==> src/rtl/crc8_pkg.sv <==
// Shared constants and state encoding for the serial CRC-8 engine.
package crc8_pkg;

    localparam int CRC_W = 8;

    localparam logic [CRC_W-1:0] DEFAULT_POLY = 8'h07;
    localparam logic [CRC_W-1:0] DEFAULT_INIT = 8'h00;

    typedef enum logic [1:0] {
        IDLE  = 2'd0,
        SHIFT = 2'd1,
        HOLD  = 2'd2
    } crcState_e;

endpackage

==> src/rtl/crc8_bit_step.sv <==
// One MSB-first CRC-8 shift step: feedback = crcIn[7] ^ inBit, then shift and
// conditionally fold in the polynomial.
module crc8_bit_step
    import crc8_pkg::*;
(
    input  logic [CRC_W-1:0] crcIn,
    input  logic             inBit,
    input  logic [CRC_W-1:0] poly,
    output logic [CRC_W-1:0] crcOut
);

    logic             feedback;
    logic [CRC_W-1:0] shifted;
    logic [CRC_W-1:0] polyMask;

    xor2_cell fbCell (
        .a (crcIn[CRC_W-1]),
        .b (inBit),
        .y (feedback)
    );

    assign shifted  = {crcIn[CRC_W-2:0], 1'b0};
    assign polyMask = poly & {CRC_W{feedback}};

    // One XOR cell per register bit merges the shifted value with the polynomial.
    for (genvar i = 0; i < CRC_W; i++) begin : gXor
        xor2_cell bitCell (
            .a (shifted[i]),
            .b (polyMask[i]),
            .y (crcOut[i])
        );
    end

endmodule

==> src/rtl/xor2_cell.sv <==
// Two-input XOR gate cell, the basic building block of the CRC step network.
module xor2_cell (
    input  logic a,
    input  logic b,
    output logic y
);

    assign y = a ^ b;

endmodule

==> src/rtl/crc8_serial.sv <==
// Bit-serial CRC-8 with valid/ready framing on input and a held result on output.
// Optional macro CRC8_CHECK_EN adds crc_ok, flagging a zero residue in HOLD.
module crc8_serial
    import crc8_pkg::*;
#(
    parameter logic [CRC_W-1:0] POLY = DEFAULT_POLY,
    parameter logic [CRC_W-1:0] INIT = DEFAULT_INIT
) (
    input  logic             clk,
    input  logic             reset,
    input  logic             in_valid,
    output logic             in_ready,
    input  logic             in_bit,
    input  logic             in_last,
    output logic             out_valid,
    input  logic             out_ready,
    output logic [CRC_W-1:0] out_crc,
    output logic             busy
`ifdef CRC8_CHECK_EN
    ,
    output logic             crc_ok
`endif
);

    crcState_e        state;
    crcState_e        stateNext;
    logic [CRC_W-1:0] crc;
    logic [CRC_W-1:0] crcNext;
    logic [CRC_W-1:0] stepIn;
    logic [CRC_W-1:0] stepOut;
    logic             accept;

    // A new frame always starts from INIT, whatever the register holds.
    assign stepIn = (state == IDLE) ? INIT : crc;
    assign accept = in_valid && in_ready;

    crc8_bit_step stepUnit (
        .crcIn  (stepIn),
        .inBit  (in_bit),
        .poly   (POLY),
        .crcOut (stepOut)
    );

    always_ff @(posedge clk) begin
        if (reset) begin
            state <= IDLE;
            crc   <= INIT;
        end else begin
            state <= stateNext;
            crc   <= crcNext;
        end
    end

    always_comb begin
        stateNext = state;
        crcNext   = crc;
        in_ready  = 1'b1;
        out_valid = 1'b0;
        busy      = 1'b0;
        unique case (state)
            IDLE: begin
                if (accept) begin
                    crcNext   = stepOut;
                    stateNext = in_last ? HOLD : SHIFT;
                end
            end
            SHIFT: begin
                busy = 1'b1;
                if (accept) begin
                    crcNext = stepOut;
                    if (in_last) begin
                        stateNext = HOLD;
                    end
                end
            end
            HOLD: begin
                in_ready  = 1'b0;
                out_valid = 1'b1;
                if (out_ready) begin
                    stateNext = IDLE;
                    crcNext   = INIT;
                end
            end
            default: begin
                stateNext = IDLE;
                crcNext   = INIT;
            end
        endcase
    end

    assign out_crc = crc;

`ifdef CRC8_CHECK_EN
    assign crc_ok = (state == HOLD) && (crc == '0);
`endif

endmodule

==> config.mk <==
export PLATFORM = ihp-sg13g2
export DESIGN_NAME = crc8_serial
export DESIGN_NICKNAME = d
export VERILOG_FILES = /design/src/rtl/crc8_pkg.sv /design/src/rtl/crc8_bit_step.sv /design/src/rtl/xor2_cell.sv /design/src/rtl/crc8_serial.sv
export SDC_FILE = /design/constraint.sdc
export NUM_CORES = 1
export LEC_CHECK = 0
export BUFFER_PORTS_ARGS = -buffer_cell sg13g2_buf_2
export CORE_AREA = 24 24 87 90
export CTS_CLUSTER_SIZE = 6
export DETAILED_ROUTE_END_ITERATION = 10
export DIE_AREA = 0 0 111 114
export MAX_ROUTING_LAYER = Metal4
export PLACE_DENSITY = 0.5
export SLEW_MARGIN = 10
export SYNTH_ARGS = -nofsm -noshare
export SYNTH_HDL_FRONTEND = slang
export SYNTH_SLANG_ARGS = --single-unit
export TNS_END_PERCENT = 5
==> constraint.sdc <==
create_clock -name clk -period 1.2 [get_ports clk]
set_clock_uncertainty 0.15 [all_clocks]
set_input_delay 0.24 -clock clk [delete_from_list [all_inputs] [get_ports clk]]
set_output_delay 0.24 -clock clk [all_outputs]
set_load 0.02 [all_outputs]
* Word-level counts from Yosys, hierarchy flattened
Index checks and enable logic that the tools add are counted.
** Cells by class
- Equality and inequality tests :: 7
- Multiplexer cells :: 13
- Bitwise gates (word level) :: 3
- Reductions and logical operators :: 5
** Operators by type and width (count)
- $mux 8 :: 3
- $pmux 8 s2 :: 1
- $mux 2 :: 5
- $ne 2x2->1 const B :: 4
- $pmux 2 s3 :: 1
- $reduce_and 4->1 :: 1
- $mux 1 :: 3
- $xor 1x1->1 :: 3
- $eq 2x1->1 const B :: 1
- $eq 2x2->1 const B :: 1
- $logic_not 2->1 :: 1
- $ne 2x1->1 const B :: 1
- $reduce_and 2->1 :: 1
- $reduce_or 2->1 :: 1
- $logic_and 1x1->1 :: 1
** Storage, ports and cells
- Register bits after elaboration :: 10
- Input port bits :: 6
- Output and inout port bits :: 11

* Depth between registers and ports, before layout
Gate-level depths: netlist of the first run.
- Depth in word-level cells :: 6
- Depth in mapped cells :: 5
- Gate-level depth less buffers :: 5

* Cells and area by module
Synthesis of the first run repeated with hierarchy kept, for this count alone.
** Second synthesis, totals
- Cells, all modules :: 85
- Area total of the unflattened synthesis :: 1248.3 um2
** Modules (own cells, without submodules)
- crc8_serial :: times used 1, cells each 67, area an instance 1037.8 um2
- xor2_cell :: times used 9, cells each 1, area an instance 14.5 um2
- crc8_bit_step :: times used 1, cells each 9, area an instance 79.8 um2

* Worst setup path before layout of the first run
No wires, ideal clock.
- Path kind :: flip-flop to flip-flop
- From :: reg state[0]
- To :: reg crc[3], in the netlist out_crc[3]
- Arrival :: 0.783 ns
- Setup slack :: 0.141 ns
- Stages on the path, launching flop included :: 6
- Path buffers :: 0
- Clock period less this slack :: 1.059 ns
- Path through :: dfrbpq_1 > nand2b_2 > inv_4 > a22oi_1 > nand3_1 > a21oi_1
** Between the ends
- Longest elaborated chain between the ends :: 5
** Ends and longest elaborated chain
- from (decl) :: line crc8_serial.sv:25 : crcState_e state;
- from (signal assigned) :: line crc8_serial.sv:49 : state <= stateNext;
- $eq 2x2->1 :: line crc8_serial.sv:60 : unique case (state)
- $mux 1 :: line crc8_serial.sv:60
- via in_ready :: line crc8_serial.sv:12 : output logic in_ready,
- $logic_and 1x1->1 :: line crc8_serial.sv:35 : assign accept = in_valid && in_ready;
- $ne 2x1->1 (no source line)
- $reduce_and 2->1 (no source line)
- to (signal assigned) :: line crc8_serial.sv:50 : crc <= crcNext;
- to (decl) :: line crc8_serial.sv:27 : logic [CRC_W-1:0] crc;
The timed path passes the listed nets, and every way through them passes these cells. The select of a mux whose other input is x is not followed.
A chain may end at the register's enable or synchronous reset.

* Worst setup path after layout of the first run
- From :: reg state[0]
- To :: out busy
** Between the ends
- Longest elaborated chain between the ends :: 2
** Ends and longest elaborated chain
- $eq 2x1->1 :: line crc8_serial.sv:60
- $mux 1 :: line crc8_serial.sv:60
- to (decl) :: line crc8_serial.sv:18 : output logic busy
Every way passes these cells.

==> out/results.ini, run 1 <==
[sta]
max_slew_margin = 0.9054
setup_viol = 0
fanout_violations = 0
drv_slew = 0
final.period_utilization = 0.9309
worstMarginPinSlew_ns = 0.2371
tns_ns = 0
fin_crit_ns = 1.117
fmax_mhz = 895.2
hold_viol = 0
rsz0062_at_grt = no

[critical_path]
cp_max_fo = 5
slowest_delay_ns = 0.19
worstRegToRegCells = 5
cp-start-kind = flip-flop
cpMaxStageDelayCell = dfrbpq_1
cp_data_required_time_ns = 0.81
cp_cell_sequence = buf_2 -> nor2b_2 -> buf_8
arrival_ns = 0.73
path_class = flip-flop to output pin
worstSetupEndpointType = output pin
crit_path_start = state[0]$_SDFFE_PP0P_
reg2reg_from = state[1]$_SDFFE_PP0P_

[place]
io_buffer_count = 16
hpwl_um = 1627
dp_cells = 87
postPlaceCellArea_sq_um = 1185
place_congestion = 0.5937

[logic_synthesis]
synth_top_cell_by_area = dfrbpq_1
synth_seq_cells = 10
yosysWarnings = 1
yosysSeqAreaShare = 0.5143
synth_top_area_share = 0.5143
ys_top_cells_by_area = dfrbpq_1 (51%), nand2_1 (6.9%), a21oi_1 (4.8%)
synthDistinctLibCells = 22
synth_cells = 59
syn_avg_cell_area_sq_um = 16.15
syn_area_sq_um = 952.6

[die]
taps = 0
placementRows = 16
design.core.area_sq_um = 3803
initial_core_util = 0.2505
die_height_um = 114
ios = 17
die-area_sq_um = 12650
die_x_um = 111

[layout]
final_area_sq_um = 1257
fillers = 271
multiInputGateArea_sq_um = 420.9
final_common_cell = buf_2
final_cells = 94
antenna_cells = 0
most-common-layout-cells = buf_2 (19), dfrbpq_1 (10), tiehi (10)
final_layout_size_suffix_gt1_frac = 0.2447
syn_to_final_growth_pct = 32.00
nets = 102
seq_area_sq_um = 489.9

[clocking]
cts_htree_levels = 1
clkTransAtPathRegs_ns = 0.05
tritoncts = built
numCtsBuffers = 3
cts_hold_buf = 0
cts_root_buf = buf_2
cts.sinks = 10
clock_latency_ns = 0.16
clockBufferDepth = 2

[global_route]
antenna_found_initial = 0
grt_pass1_vias = 459
grt-ovfl-total = 0
grt_first_pass_wirelength_um = 2973
grt_use_total = 0.03194
grt_max_degree = 8

[drt]
wl_metal2_um = 1146
wirelength_um = 1954
vias_per_cell = 4.862
dr.pass1.iters = 4
post_drt_wl_per_cell_um = 20.79
drtIter0Drc = 22
wl_metal4_um = 25
drc_errors = 0
via_count = 457
wl_metal3_um = 782
ant_nets = 0

[job]
cap_violations = 0

[power_and_ir_drop]
power.leakage_nw = 160.3
power.density_nw_per_um2 = 522.3
irDropWorstVdd_uv = 2908

[min_path]
min-delay-start = reset
whs_path_depth = 2
hold_class = input port to flip-flop

[run_status]
status = complete, no violations

## synthesized netlist by cell type (all sizes together)
library cell	instances
and2	1
nand2	9
tiehi	1
nand3b	1
xnor2	1
nor2b	2
nand3	5
buf	1
nor4	1
xor2	2
a21oi	5
inv	4
o21ai	3
nand2b	3
mux2	2
dfrbpq	10
nor2	4
a22oi	3
or2	1
## metal layers
metal,track usage,vias to the layer above,share of wire
Metal5,-,-,0
Metal4,0,0,0.013
Metal3,0.03581,8,0.40
Metal2,0.05862,181,0.59
Metal1,-,268,-
## registers in the layout, summed over array words and instances (netlist names)
register  cells
out_crc       8
state         2
## report_power, final
group | switching [mW] | internal [mW]
Combinational | 0.0423 | 0.0349
Sequential | 0.00548 | 0.461
Clock | 0.0637 | 0.0496
Total | 0.111 | 0.545
## stage by stage
step / hold slack, ns / utilization / worst slack, ns / power (mW)
floorplan: 0.1660 / - / 0.1409 / 0.5150
detailed placement: 0.1533 / 0.3115 / 0.1040 / 0.5437
CTS: 0.08414 / 0.3187 / 0.006211 / 0.6549
global placement: 0.1568 / 0.3115 / 0.1480 / 0.5426
finish: 0.09072 / 0.3306 / 0.08289 / 0.6568
global route: 0.07768 / 0.3306 / 0.01506 / 0.6867
## path summary, 6_finish.rpt
check	to	slack, ns
worst max-delay path	busy	0.08
worst min-delay path	out_crc[0]$_SDFFE_PP0P_	0.09
worst max register to register	out_crc[6]$_SDFFE_PP0P_	0.15
worst min register to register	out_crc[2]$_SDFFE_PP0P_	0.17
## worst max-delay path, delay by kind of cell (launching register included)
| kind | cells | cell delay (ns) |
|---|---|---|
| buffers and inverters | 2 | 0.21 |
| DFF | 1 | 0.19 |
| and+or+nand+nor | 1 | 0.17 |
## cell type report
| class | count | share of cell area |
|---|---|---|
| multi-input cells | 43 | 0.3348 |
| inverters | 4 | 0.02165 |
| tie cells | 10 | 0.05772 |
| clock buffers | 3 | 0.02165 |
| repair buffers | 24 | 0.1746 |
| flip-flops and latches | 10 | 0.3896 |
## kinds of logic after synthesis
family / synth area share
buffers and inverters: 0.03619
other: 0.007620
muxes: 0.03810
AOI/OAI and AO/OA: 0.1104
and+or+nand+nor: 0.2476
xor gates and xnor gates: 0.04572
DFF: 0.5143
## what timing repair did
| item | CTS | global route |
|---|---|---|
| resized for setup | 0 | 2 |
| endpoints found under the setup margin | 0 | 1 |
| setup buffers | 0 | 4 |
No activity file was read; power rests on OpenSTA's default activity.
==> run 2, diff against run 1 <==
--- a/config.mk
+++ b/config.mk
@@ -10,8 +10,8 @@
 export CTS_CLUSTER_SIZE = 6
 export DETAILED_ROUTE_END_ITERATION = 10
 export DIE_AREA = 0 0 111 114
+export HOLD_SLACK_MARGIN = 0.08
 export MAX_ROUTING_LAYER = Metal4
-export PLACE_DENSITY = 0.5
 export SLEW_MARGIN = 10
 export SYNTH_ARGS = -nofsm -noshare
 export SYNTH_HDL_FRONTEND = slang
==> run 2 against run 1 <==
Die area stayed put. Flip-flop and latch count stayed put. Clock-buffer cell count stayed put. Setup slack worse by 0.00056 ns. Non-clock buffer count is 2 lower. Via count is 6.1% higher. Power is 0.24% lower. Sequential share of layout area is 0.86 points higher. Largest power group unchanged. Largest cell class unchanged. First-iteration DRC count is 9.1% higher.
==> out/results.ini, run 2 (synthesis results as in run 1) <==
[run_status]
status = complete, no violations

[sta]
fmax_mhz = 894.7  ; about the same
fin_crit_ns = 1.118  ; +0.0005582 ns
max_slew_margin = 0.8965  ; -0.008948
fanout_violations = 0  ; unchanged
setup_viol = 0  ; unchanged
hold_viol = 0  ; unchanged
worstMarginPinSlew_ns = 0.2596  ; +0.02243 ns
rsz0062_at_grt = yes
worst_slack_ns = 0.08233  ; -0.0005582 ns
final.period_utilization = 0.9314  ; about the same
tns_ns = 0  ; unchanged
drv_slew = 0  ; unchanged

[global_route]
grt-ovfl-total = 0  ; unchanged
grt_max_degree = 8  ; unchanged
grt_pass1_vias = 483  ; +5.2%
busiest_layer = Metal2
use_metal3 = 0.04206  ; +0.006252
grt_use_total = 0.03240  ; +0.0004595
metal4_usage = 0  ; unchanged
grt_first_pass_wirelength_um = 3081  ; +3.6%
grtUsagemetal2 = 0.05168  ; -0.006942
antenna_found_initial = 0  ; unchanged

[power_and_ir_drop]
irDropWorstVdd_uv = 3133  ; +7.7%
power.density_nw_per_um2 = 532.6  ; +2.0%
power_mw = 0.6552  ; -0.24%
power.leakage_nw = 163.1  ; +1.8%

[layout]
syn_to_final_growth_pct = 29.14
antenna_cells = 0  ; unchanged
final_core_util = 0.3235  ; -0.007157
nets = 100  ; -2.0%
fillers = 271  ; unchanged
most-common-layout-cells = buf_2 (21), dfrbpq_1 (10), tiehi (10)
final_layout_size_suffix_gt1_frac = 0.2609  ; +0.01619
final_common_cell = buf_2
largest_register_ffs = 8  ; unchanged

[place]
io_buffer_count = 16  ; unchanged
dp_slack_ns = 0.07240  ; -0.03160 ns
place_congestion = 0.6242  ; +5.1%
hpwl_um = 1604  ; -1.4%

[drt]
post_drt_wl_per_cell_um = 21.98  ; +5.7%
ant_nets = 0  ; unchanged
wl_metal4_um = 21  ; -16%
wl_metal3_um = 978  ; +25%
drtIter0Drc = 24  ; +9.1%
wl_metal2_um = 1023  ; -11%
dr.pass1.iters = 4  ; unchanged
via_count = 485  ; +6.1%
vias_per_cell = 5.272  ; +8.4%
drc_errors = 0  ; unchanged
wirelength_um = 2022  ; +3.5%

[clocking]
cts.sinks = 10  ; unchanged
cts_htree_levels = 1  ; unchanged
clockBufferDepth = 2  ; unchanged
cts_hold_buf = 0  ; unchanged
cts_root_buf = buf_2
clock_latency_ns = 0.16  ; about the same
clkTransAtPathRegs_ns = 0.06  ; about the same
tritoncts = built
numCtsBuffers = 3  ; unchanged

[die]
die_x_um = 111  ; unchanged
ios = 17  ; unchanged
initial_core_util = 0.2505  ; unchanged
die_height_um = 114  ; unchanged
taps = 0  ; unchanged
die-area_sq_um = 12650  ; unchanged
placementRows = 16  ; unchanged
design.core.area_sq_um = 3803  ; unchanged

[min_path]
hold_class = input port to flip-flop
whs_path_depth = 2  ; unchanged
min-delay-start = reset
whs_endpoint = out_crc[0]$_SDFFE_PP0P_

[critical_path]
path_class = flip-flop to output pin
regToRegSetupSlack_ns = 0.10  ; -0.05 ns
worstRegToRegCells = 5  ; unchanged
worstReg2RegEnd = out_crc[3]$_SDFFE_PP0P_
cp_max_fo = 5  ; unchanged
cp_data_required_time_ns = 0.81  ; about the same
slowest_delay_ns = 0.19  ; about the same
arrival_ns = 0.73  ; about the same
cp_cell_sequence = buf_2 -> nor2b_2 -> buf_2
crit_buf_inv = 2  ; unchanged
path_delay_family = buffers and inverters
cpMaxStageDelayCell = dfrbpq_1
path_common_cell = buf_2
cp-start-kind = flip-flop
reg2reg_from = state[1]$_SDFFE_PP0P_
worstSetupEndpointType = output pin

[job]
cap_violations = 0  ; unchanged

[run 2: changes by cell type in the layout (fill, tap and decap cells not counted), sizes merged]
cell,delta
buf,-2
[run 2: worst reg2reg max path: stages, from the launching register on]
cell and delay (ns):
dfrbpq_1 0.26, nand2b_2 0.11, o21ai_1 0.18, buf_2 0.14
nand2_1 0.06, a21oi_1 0.07
[run 2: final cells by class]
cell class              count  area [sq um]  area share
inverters                   4         27.22     0.02212
flip-flops and latches     10         489.9      0.3982
multi-input cells          43         420.9      0.3422
tie cells                  10         72.58     0.05900
clock buffers               3         27.22     0.02212
repair buffers             22         192.3      0.1563
[run 2: worst max path at each step]
stage / from / endpoint / slack [ns] / cells after the start
final: state[0]$_SDFFE_PP0P_ / busy / 0.08 / 3
after global routing: state[1]$_SDFFE_PP0P_ / out_crc[3]$_SDFFE_PP0P_ / -0.002 / 5
after CTS: state[0]$_SDFFE_PP0P_ / busy / 0.04 / 3
after detailed placement: in_valid / out_crc[4]$_SDFFE_PP0P_ / 0.07 / 5
after global placement: in_valid / out_crc[4]$_SDFFE_PP0P_ / 0.12 / 5
after floorplan: state[0]$_SDFFE_PP0P_ / out_crc[3]$_SDFFE_PP0P_ / 0.14 / 5
[run 2: metal layers]
metal / vias up / part of all wire
Metal1: 262 / -
Metal5: - / 0
Metal2: 219 / 0.51
Metal4: 0 / 0.010
Metal3: 4 / 0.48
[run 2: power by group]
| part | switching [mW] | total, mW | internal [mW] |
|---|---|---|---|
| Clock | 0.0661 | 0.116 | 0.0497 |
| Sequential | 0.00579 | 0.466 | 0.460 |
| Combinational | 0.0421 | 0.0732 | 0.0311 |
[run 2: per-stage QoR]
step	instance area, sq um	cells	hold slack, ns
2_1_floorplan	1018	68	0.1660
3_3_place_gp	1179	86	0.1506
3_5_place_dp	1179	86	0.1558
4_1_cts	1214	90	0.09768
5_1_grt	1230	92	0.09696
6_report	1230	92	0.09814
[run 2: what timing repair did]
action / in CTS / in global routing
setup buffers: 1 / 2
resized for setup: 0 / 1
pin swaps: 0 / 1
setup endpoints to repair: 1 / 3
==> run 3, diff against run 2 <==
--- a/config.mk
+++ b/config.mk
@@ -7,12 +7,12 @@
 export LEC_CHECK = 0
 export BUFFER_PORTS_ARGS = -buffer_cell sg13g2_buf_2
 export CORE_AREA = 24 24 87 90
+export CTS_BUF_LIST = sg13g2_buf_2
 export CTS_CLUSTER_SIZE = 6
 export DETAILED_ROUTE_END_ITERATION = 10
 export DIE_AREA = 0 0 111 114
 export HOLD_SLACK_MARGIN = 0.08
 export MAX_ROUTING_LAYER = Metal4
-export SLEW_MARGIN = 10
 export SYNTH_ARGS = -nofsm -noshare
 export SYNTH_HDL_FRONTEND = slang
 export SYNTH_SLANG_ARGS = --single-unit
==> constraint.sdc (replaced) <==
create_clock -name clk -period 1.2 [get_ports clk]
set_clock_uncertainty 0.15 [all_clocks]
set_input_delay 0 -clock clk [delete_from_list [all_inputs] [get_ports clk]]
set_output_delay 0 -clock clk [all_outputs]
set_load 0.02 [all_outputs]
==> run 3 against run 2 <==
Utilization rose by 1.9 points. Clock power rose by 3%. Flip-flop and latch count did not move. First-iteration DRC count rose by 63%. Cell area rose by 5.9%. Final cell count up 3.3%. Critical path depth is 3 higher. Sequential share of layout area shrank 2.1 points. Worst hold slack improved by 0.0091 ns. Largest cell class unchanged.
==> out/results.ini, run 3 (synthesis results as in run 1) <==
[place]
io_buffer_count = 16  ; unchanged
hpwl_um = 1583  ; -1.3%
place_congestion = 0.6234  ; -0.13%
postPlaceCellArea_sq_um = 1178  ; -0.15%

[sta]
worstMarginPinSlew_ns = 0.3001  ; +0.04049 ns
drv_slew = 0  ; unchanged
fin_crit_ns = 1.137  ; +0.01959 ns
fmax_mhz = 879.3  ; -1.7%
max_slew_margin = 0.8803  ; -0.01615
rsz0062_at_grt = no
tns_ns = 0  ; unchanged
fanout_violations = 0  ; unchanged
final.period_utilization = 0.9477  ; +0.01633
setup_viol = 0  ; unchanged
hold_viol = 0  ; unchanged

[critical_path]
cp_data_required_time_ns = 1.09  ; +0.28 ns
regToRegSetupSlack_ns = 0.08  ; -0.02 ns
path_class = input port to flip-flop
reg2reg_from = state[0]$_SDFFE_PP0P_
cp_max_fo = 5  ; unchanged
worstReg2RegEnd = state[1]$_SDFFE_PP0P_
worstRegToRegCells = 5  ; unchanged
cp-start-kind = input port
arrival_ns = 1.03  ; +0.30 ns
worstSetupEndpointType = flip-flop

[drt]
dr.pass1.iters = 4  ; unchanged
vias_per_cell = 5.137  ; -2.6%
via_count = 488  ; +0.62%
drc_errors = 0  ; unchanged
ant_nets = 0  ; unchanged
post_drt_wl_per_cell_um = 21.03  ; -4.3%
wirelength_um = 1998  ; -1.2%
drtIter0Drc = 39  ; +63%

[min_path]
whs_path_depth = 4  ; +2
hold_class = input port to flip-flop
min-delay-start = in_last
whs_endpoint = state[0]$_SDFFE_PP0P_

[clocking]
clkTransAtPathRegs_ns = 0.06  ; about the same
cts_root_buf = buf_2
cts_htree_levels = 1  ; unchanged
cts_setup_buffers = 0  ; -1
cts.sinks = 10  ; unchanged
numCtsBuffers = 3  ; unchanged
clock_latency_ns = 0.16  ; about the same
clockBufferDepth = 2  ; unchanged
tritoncts = built

[global_route]
grt_use_total = 0.03343  ; +0.001034
grt_first_pass_wirelength_um = 3196  ; +3.7%
grt-ovfl-total = 0  ; unchanged
antenna_found_initial = 0  ; unchanged
grt_max_degree = 8  ; unchanged
grt_pass1_vias = 491  ; +1.7%

[power_and_ir_drop]
power.leakage_nw = 160.9  ; -1.3%
power.density_nw_per_um2 = 512.1  ; -3.8%
irDropWorstVdd_uv = 2740  ; -13%

[layout]
largest_register_ffs = 8  ; unchanged
seq_area_sq_um = 491.7  ; +0.37%
final_layout_size_suffix_gt1_frac = 0.2421  ; -0.01876
fillers = 261  ; -3.7%
most-common-layout-cells = buf_2 (19), tiehi (10), nand2_1 (9), dfrbpq_1 (9)
final_area_sq_um = 1303  ; +5.9%
nets = 103  ; +3.0%
syn_to_final_growth_pct = 36.76
final_common_cell = buf_2
antenna_cells = 0  ; unchanged
multiInputGateArea_sq_um = 420.9  ; unchanged

[die]
die_x_um = 111  ; unchanged
ios = 17  ; unchanged
die-area_sq_um = 12650  ; unchanged
taps = 0  ; unchanged
design.core.area_sq_um = 3803  ; unchanged
die_height_um = 114  ; unchanged
initial_core_util = 0.2505  ; unchanged
placementRows = 16  ; unchanged

[run_status]
status = complete, no violations

[job]
cap_violations = 0  ; unchanged

## run 3: changes by cell type in the layout (fill, tap and decap cells not counted), sizes merged
cell | before | now
buf | 25 | 22
dlygate4sd2 | 0 | 1
dlygate4sd3 | 0 | 5
## run 3: critical path, stage by stage
cell and delay [ns]:
dlygate4sd3_1 0.34, buf_2 0.09, and2_1 0.11, a22oi_1 0.05
dlygate4sd3_1 0.38, nor2_1 0.05
## run 3: layout make-up
cell class / count / area share
flip-flops and latches: 10 / 0.3774
multi-input cells: 43 / 0.3231
inverters: 4 / 0.02089
tie cells: 10 / 0.05571
repair buffers: 25 / 0.2019
clock buffers: 3 / 0.02089
## run 3: routing by layer
metal / vias to the layer above / track usage / part of all wire / wire length (um)
Metal1: 267 / - / - / -
Metal2: 217 / 0.05553 / 0.52 / 1036
Metal3: 4 / 0.04177 / 0.48 / 953
Metal4: 0 / 0 / 0.0035 / 7
Metal5: - / - / 0 / 0
## run 3: power breakdown
| part | switching (mW) | internal, mW |
|---|---|---|
| registers | 0.00559 | 0.461 |
| clock network | 0.0697 | 0.0498 |
| logic | 0.0419 | 0.0393 |
## run 3: timing repair
action	CTS	global route
setup endpoints to repair	0	3
hold buffers	6	0
hold endpoints to repair	10	0
resized for setup	0	2
## run 3: how the worst max path moves through the flow
stage | slack (ns) | start | depth (start not counted) | endpoint
after floorplan | 0.14 | state[0]$_SDFFE_PP0P_ | 5 | out_crc[3]$_SDFFE_PP0P_
after CTS | 0.04 | state[1]$_SDFFE_PP0P_ | 5 | state[1]$_SDFFE_PP0P_
after global placement | 0.17 | state[1]$_SDFFE_PP0P_ | 4 | out_crc[0]$_SDFFE_PP0P_
final | 0.06 | in_valid | 6 | state[1]$_SDFFE_PP0P_
after global routing | 0.009 | in_valid | 6 | state[1]$_SDFFE_PP0P_
after detailed placement | 0.11 | state[1]$_SDFFE_PP0P_ | 4 | out_crc[0]$_SDFFE_PP0P_
## run 3: stage by stage
step | power [mW] | util | hold slack [ns] | instances | worst slack [ns]
after floorplan | 0.5150 | - | -0.03704 | 68 | 0.1409
after global placement | 0.5410 | 0.3096 | 0.01970 | 86 | 0.1672
after detailed placement | 0.5421 | 0.3096 | 0.02423 | 86 | 0.1116
after CTS | 0.6730 | 0.3426 | 0.1719 | 95 | 0.03631
after global routing | 0.6968 | 0.3426 | 0.1261 | 95 | 0.009420
final | 0.6672 | 0.3426 | 0.1073 | 95 | 0.06274
